<file path="src/rtl/vga_timing.sv">
// vga_timing -- VGA raster timing generator on a single pixel clock.
//
// Purpose: walks a horizontal counter (hc) and a vertical counter (vc) over
// the frame raster, decodes the sync pulses and the visible window, counts
// completed frames and optionally raises a sticky vertical-blank interrupt.
//
// Optional feature: define VGA_TIMING_IRQ_EN to build the vblank interrupt
// logic (vblank_irq / irq_overrun). Without it both outputs are tied to 0
// and irq_ack is ignored; all ports stay present.
//
// Ports:
//   clk25        in   pixel clock, the only clock
//   clr          in   synchronous active-high reset, beats en and irq_ack
//   en           in   counting enable; counters hold and vidon=0 when low
//   irq_ack      in   vblank interrupt acknowledge
//   hc, vc       out  10-bit horizontal / vertical counters
//   vidon        out  visible-area flag (combinational)
//   hsync, vsync out  raw active-low syncs, decoded from hc / vc
//   hsync_d,
//   vsync_d      out  syncs delayed one clock to line up with a registered
//                     pixel stage downstream
//   frame_start  out  high while at the frame origin with en=1
//   vblank_irq   out  sticky interrupt, set one clock after the start of
//                     bottom blanking (hc=0, vc=VFP, en=1)
//   irq_overrun  out  sticky flag: interrupt event while one was pending
//   frame_cnt    out  16-bit completed-frame counter, wraps
module vga_timing #(
  parameter int HPIXELS = 800,
  parameter int VLINES  = 521,
  parameter int HSP     = 96,
  parameter int VSP     = 2,
  parameter int HBP     = 144,
  parameter int HFP     = 784,
  parameter int VBP     = 31,
  parameter int VFP     = 511
) (
  input  logic        clk25,
  input  logic        clr,
  input  logic        en,
  input  logic        irq_ack,
  output logic [9:0]  hc,
  output logic [9:0]  vc,
  output logic        vidon,
  output logic        hsync,
  output logic        vsync,
  output logic        hsync_d,
  output logic        vsync_d,
  output logic        frame_start,
  output logic        vblank_irq,
  output logic        irq_overrun,
  output logic [15:0] frame_cnt
);

  // All compares are done at the counter width.
  localparam logic [9:0] H_LAST = 10'(HPIXELS - 1);
  localparam logic [9:0] V_LAST = 10'(VLINES - 1);
  localparam logic [9:0] HSP_C  = 10'(HSP);
  localparam logic [9:0] VSP_C  = 10'(VSP);
  localparam logic [9:0] HBP_C  = 10'(HBP);
  localparam logic [9:0] HFP_C  = 10'(HFP);
  localparam logic [9:0] VBP_C  = 10'(VBP);
  localparam logic [9:0] VFP_C  = 10'(VFP);

  logic h_last;
  logic v_last;

  assign h_last = (hc == H_LAST);
  assign v_last = (vc == V_LAST);

  // Combinational decodes of the counter registers.
  assign hsync       = (hc >= HSP_C);
  assign vsync       = (vc >= VSP_C);
  assign vidon       = en && (hc >= HBP_C) && (hc < HFP_C) &&
                       (vc >= VBP_C) && (vc < VFP_C);
  assign frame_start = en && (hc == 10'd0) && (vc == 10'd0);

  always_ff @(posedge clk25) begin
    if (clr) begin
      hc        <= 10'd0;
      vc        <= 10'd0;
      frame_cnt <= 16'd0;
      hsync_d   <= 1'b1;
      vsync_d   <= 1'b1;
    end else begin
      // The delayed syncs track every clock, independent of en.
      hsync_d <= hsync;
      vsync_d <= vsync;
      if (en) begin
        if (h_last) begin
          hc <= 10'd0;
          if (v_last) begin
            vc        <= 10'd0;
            frame_cnt <= frame_cnt + 16'd1;
          end else begin
            vc <= vc + 10'd1;
          end
        end else begin
          hc <= hc + 10'd1;
        end
      end
    end
  end

`ifdef VGA_TIMING_IRQ_EN
  logic irq_event;

  // Start of bottom blanking; lasts one clock because hc moves on.
  assign irq_event = en && (hc == 10'd0) && (vc == VFP_C);

  always_ff @(posedge clk25) begin
    if (clr) begin
      vblank_irq  <= 1'b0;
      irq_overrun <= 1'b0;
    end else if (irq_event) begin
      // A new event wins over a coinciding acknowledge; the ack still
      // clears the overrun because software has just serviced the old one.
      vblank_irq <= 1'b1;
      if (irq_ack) begin
        irq_overrun <= 1'b0;
      end else if (vblank_irq) begin
        irq_overrun <= 1'b1;
      end
    end else if (irq_ack) begin
      vblank_irq  <= 1'b0;
      irq_overrun <= 1'b0;
    end
  end
`else
  logic irq_ack_unused;

  assign irq_ack_unused = irq_ack;
  assign vblank_irq     = 1'b0;
  assign irq_overrun    = 1'b0;
`endif

endmodule

</file>
<file path="config.mk">
export PLATFORM = ihp-sg13g2
export DESIGN_NAME = vga_timing
export DESIGN_NICKNAME = d
export VERILOG_FILES = /design/src/rtl/vga_timing.sv
export SDC_FILE = /design/constraint.sdc
export NUM_CORES = 1
export LEC_CHECK = 0
export ABC_AREA = 1
export BUFFER_PORTS_ARGS = -buffer_cell sg13g2_buf_1
export CORE_ASPECT_RATIO = 1.25
export CORE_MARGIN = 24
export CORE_UTILIZATION = 54
export CTS_BUF_LIST = sg13g2_buf_4 sg13g2_buf_8 sg13g2_buf_16
export DETAILED_ROUTE_END_ITERATION = 10
export HOLD_SLACK_MARGIN = 0.1
export MAX_ROUTING_LAYER = Metal4
export PLACE_DENSITY_LB_ADDON = 0.15
export SYNTH_ARGS = -nofsm -noshare
export SYNTH_HDL_FRONTEND = slang
export SYNTH_SLANG_ARGS = --single-unit
</file>
<file path="constraint.sdc">
create_clock -name clk25 -period 1.55 [get_ports clk25]
set_input_delay 0.31 -clock clk25 [delete_from_list [all_inputs] [get_ports clk25]]
set_output_delay 0.31 -clock clk25 [all_outputs]
set_load 0.02 [all_outputs]
</file>
## Word level (Yosys, flattened, before mapping)

Index checks and enable logic that the tools add are counted.

- Magnitude comparators: 6
- Mux-type cells: 2
- Equality and inequality tests: 2
- Reductions and logical operators: 10
- $add $sub $neg: 3

Operator list:

| cell | count |
|---|---|
| $add 10x1->10 const B | 2 |
| $eq 10x10->1 const B | 2 |
| $logic_not 10->1 | 2 |
| $mux 10 | 2 |
| $add 16x1->16 const B | 1 |
| $ge 10x2->1 const B | 1 |
| $ge 10x5->1 const B | 1 |
| $ge 10x7->1 const B | 1 |
| $ge 10x8->1 const B | 1 |
| $lt 10x10->1 const B | 1 |
| $lt 10x9->1 const B | 1 |
| $logic_and 1x1->1 | 6 |
| $reduce_and 3->1 | 1 |
| $reduce_and 2->1 | 1 |

- Flip-flop bits (word level): 38
- Input bits: 4
- Word-level logic and storage cells: 28

## Depth between registers and ports, before layout

- Word-level depth: 5
- Gate-level depth with buffers: 11

## Worst setup path after synthesis

OpenSTA, ideal clock, no wires.

- Kind: input -> register
- From: input port en
- To: register frame_cnt[15]
- Required time: 1.430 ns
- Slack: 0.117 ns
- Arrival time: 1.313 ns
- Stages on the path: 9
- Setup time: 0.120 ns
- Path buffers: 0
- Cells stage by stage: nand3_1 nor2_2 nand2_2 nor2_2 nand4_1 nor3_2 nand3_1 nand2b_1 nor2b_2

- Word-level cells in the longest chain between the ends: 1

RTL lines:

| item | line | text |
|---|---|---|
| start: declaration | 39 | `input logic en,` |
| $reduce_and 3->1 (no line) | n/a |  |
| end signal: assignment | 93 | `frame_cnt <= frame_cnt + 16'd1;` |
| end: declaration | 51 | `output logic [15:0] frame_cnt` |

Every way passes these cells.
A chain may end at the register's enable or synchronous reset.

## Worst setup path in the final report

- From: register vc[0]
- To: output port vidon

- Word-level cells in the longest chain between the ends: 3
- Elaborated cells on any way between the ends: 4
- Those cells by class: order compare: 2; reduce/logical: 2

RTL lines:

| item | line | text |
|---|---|---|
| start: declaration | 42 | `output logic [9:0] vc,` |
| start signal: assignment | 95 | `vc <= vc + 10'd1;` |
| $ge 10x5->1 | 74 | `(vc >= VBP_C) && (vc < VFP_C);` |
| $logic_and 1x1->1 | 73 | `assign vidon = en && (hc >= HBP_C) && (hc < HFP_C) &&` |
| $logic_and 1x1->1 * | 74 |  |
| end: declaration | 43 | `output logic vidon,` |

Every way passes the cells marked *; elsewhere a longest branch is shown, timed or not.

==> flow_summary.json <==
{
  "outcome": "finished, final reports clean",
  "yosysSeqAreaShare_pct": 53.3,
  "maxSlewHeadroom_pct": 90.9,
  "first_pass_iters": 4,
  "peakVddDrop_mv": 3.28,
  "gr-total-overflow": 0,
  "power_frac_clock_pct": 23.9,
  "period_minus_slack_ns": 1.50,
  "clock_path_buffers": 2,
  "dieArea_um2": 16500,
  "track_usage_pct": 8.10,
  "initial_utilization_pct": 56.2,
  "wl_metal4_um": 128,
  "hold_slack_ns": 0.303,
  "syn_inst": 240,
  "portBuffers": 44,
  "dp_hpwl_um": 5270,
  "ys_types": 25,
  "skew_ns": 0.00551,
  "netSwitchingFraction_pct": 14.2,
  "crit_fanout": 3,
  "antenna_found_initial": 0,
  "vias_per_cell": 4.95,
  "place_ws_ns": 0.0472,
  "synth-seq-cells": 38,
  "yosysMostFrequentCell": "nor2_1",
  "p_per_area_nw_per_um2": 408,
  "p_switching_uw": 257,
  "cts_tree": "done",
  "r2r-start": "hc[0]",
  "drv_cap": 0,
  "taps": 0,
  "hold_path_class": "reg2reg",
  "leakage_uw": 0.127,
  "via_count": 1763,
  "cts.clk_slew.worst_paths_ns": 0.04,
  "cp.required_ns": 1.24,
  "grt_max_degree": 9,
  "gp_congestion": 0.634,
  "cp.arrival_ns": 1.19,
  "final_net_count": 360,
  "cts-buffers-inserted": 9,
  "p_comb_share_pct": 2.7,
  "tns_ns": 0,
  "dp_cells": 334,
  "route.metal3.wl_um": 2730,
  "die_w_um": 120,
  "yosysTopAreaCell": "dfrbpq_1",
  "cp-startpoint": "vc[0]",
  "worst_slack_ns": 0.0494,
  "finalWirelength_um": 6770,
  "hp-start": "frame_cnt[13]",
  "metal2_length_um": 3910,
  "layout-drive-gt1-share_pct": 8.71,
  "grt_pass1_wl_um": 10700,
  "worst_slew_pin_slew_ns": 0.227,
  "clock_sinks": 38,
  "n_fill_cell": 308,
  "finalHoldViolations": 0,
  "cts_hold_buf": 0,
  "synth_top_area_share_pct": 53.3,
  "synth_common_cells": "45 x nor2_1, 38 x dfrbpq_1, 38 x inv_1, 34 x nor3_1, 30 x nand2_1",
  "drt_iter0_drc": 179,
  "route.detailed.drc": 0,
  "seq_power_share_pct": 73.4,
  "syn2layout_area_growth_pct": 27.3,
  "antenna_cells": 0,
  "num_io_pins": 48,
  "yosysWarningCount": 1,
  "grt_pass1_vias": 1779,
  "fp-row-count": 23,
  "cts_root_buf": "buf_4",
  "critPathLaunchType": "flop",
  "slew_viol_final": 0,
  "synth_flop_cell": "dfrbpq_1",
  "max_clock_freq_mhz": 666,
  "yosys-top-cells-area": "dfrbpq_1 53%, nor2_1 9.4%, nor3_1 8.8%",
  "core_area_um2": 6220,
  "clkLatencyLatePin_ns": 0.22,
  "fin_crit_sh_pct": 96.8,
  "rsz0062_at_grt": "true",
  "setup_violations": 0,
  "wire_per_inst_um": 19.0,
  "die_h_um": 138,
  "htreeDepth": 3,
  "crit_type": "reg2out",
  "ant_nets": 0,
  "crit_path_end_kind": "output port",
  "top_layer": "Metal4",
  "syn_area_um2": 3490,
  "intPower_uw": 1560,
  "syn-mean-instance-area_um2": 14.6,
  "fin_cells": 356,
  "drv_fanout": 0
}
[placed cells by master (no fill, tap or decap), drive strengths merged]
master,Yosys,final
buf,5,81
nor2,47,47
inv,38,40
tiehi,1,38
dfrbpq,38,38
nor3,35,35
nand2,32,32
nand3,10,10
a21oi,8,8
nor2b,5,5
nor4,4,4
nand4,3,3
nand2b,2,2
a221oi,2,2
and4,2,2
xor2,2,2
xnor2,2,2
o21ai,2,2
tielo,1,2
and2,1,1
[through the flow]
step	power (uW)	area, um^2	utilization, %
after floorplan	1380	3770	-
after global placement	1390	4170	67.1
after detailed placement	1390	4170	67.1
after CTS	1830	4340	69.9
after global routing	1880	4450	71.5
final	1820	4450	71.5
[power by group through the flow]
stage | logic, uW | clock network, uW | registers, uW
2_1_floorplan | 29.3 | 0 | 1350
3_3_place_gp | 45.7 | 0 | 1350
3_5_place_dp | 45.8 | 0 | 1350
4_1_cts | 46.4 | 451 | 1330
5_1_grt | 55.0 | 492 | 1330
6_report | 48.4 | 434 | 1330
[what timing repair did]
item,4_1_cts,5_1_grt
pin swaps,1,9
setup endpoints to repair,1,3
gates resized for setup,5,10
hold endpoints to repair,0,0
setup buffers,0,11
[state kept, by name, indices dropped and copies added (netlist names)]
| register | cells |
|---|---|
| vc | 10 |
| frame_cnt | 16 |
| vsync_d | 1 |
| hsync_d | 1 |
| hc | 10 |
[cell families (layout without fill, tap and decap cells)]
logic type	count (synthesis)	count (layout)	share of synthesized area (%)
AOI/OAI and AO/OA	12	12	3.43
xor gates and xnor gates	4	4	1.66
buffers and inverters	43	121	6.96
DFF	38	38	53.3
other	2	40	0.416
and+or+nand+nor	141	141	34.2
[worst paths after layout]
| kind | slack [ns] | depth (start not counted) | endpoint |
|---|---|---|---|
| worst max-delay path | 0.05 | 8 | vidon |
| worst min-delay path | 0.30 | 2 | frame_cnt[13] |
| worst max register to register | 0.17 | 9 | frame_cnt[15] |
| worst min register to register | 0.30 | 2 | frame_cnt[13] |
[routing by layer]
metal   up-vias  global-route usage (%)
Metal2      753                    15.5
Metal5        -                       -
Metal4        0                       0
Metal1      986                       -
Metal3       24                    8.63
[final cells by class]
class | instances | area [um^2] | area share, %
repair buffers | 72 | 528 | 11.9
multi-input cells | 157 | 1410 | 31.6
clock inverters | 2 | 10.9 | 0.245
flip-flops and latches | 38 | 1870 | 42.1
inverters | 38 | 209 | 4.69
clock buffers | 9 | 131 | 2.94
tie cells | 40 | 290 | 6.53
[critical path, stage by stage (launching register included)]
cell	delay, ns
dfrbpq_2	0.20
nand4_1	0.14
nor2_1	0.13
inv_2	0.06
nor2_2	0.07
nand2_2	0.07
nor2_2	0.09
a221oi_1	0.08
buf_2	0.12
Note: power is estimated with default switching activity, not from simulation.
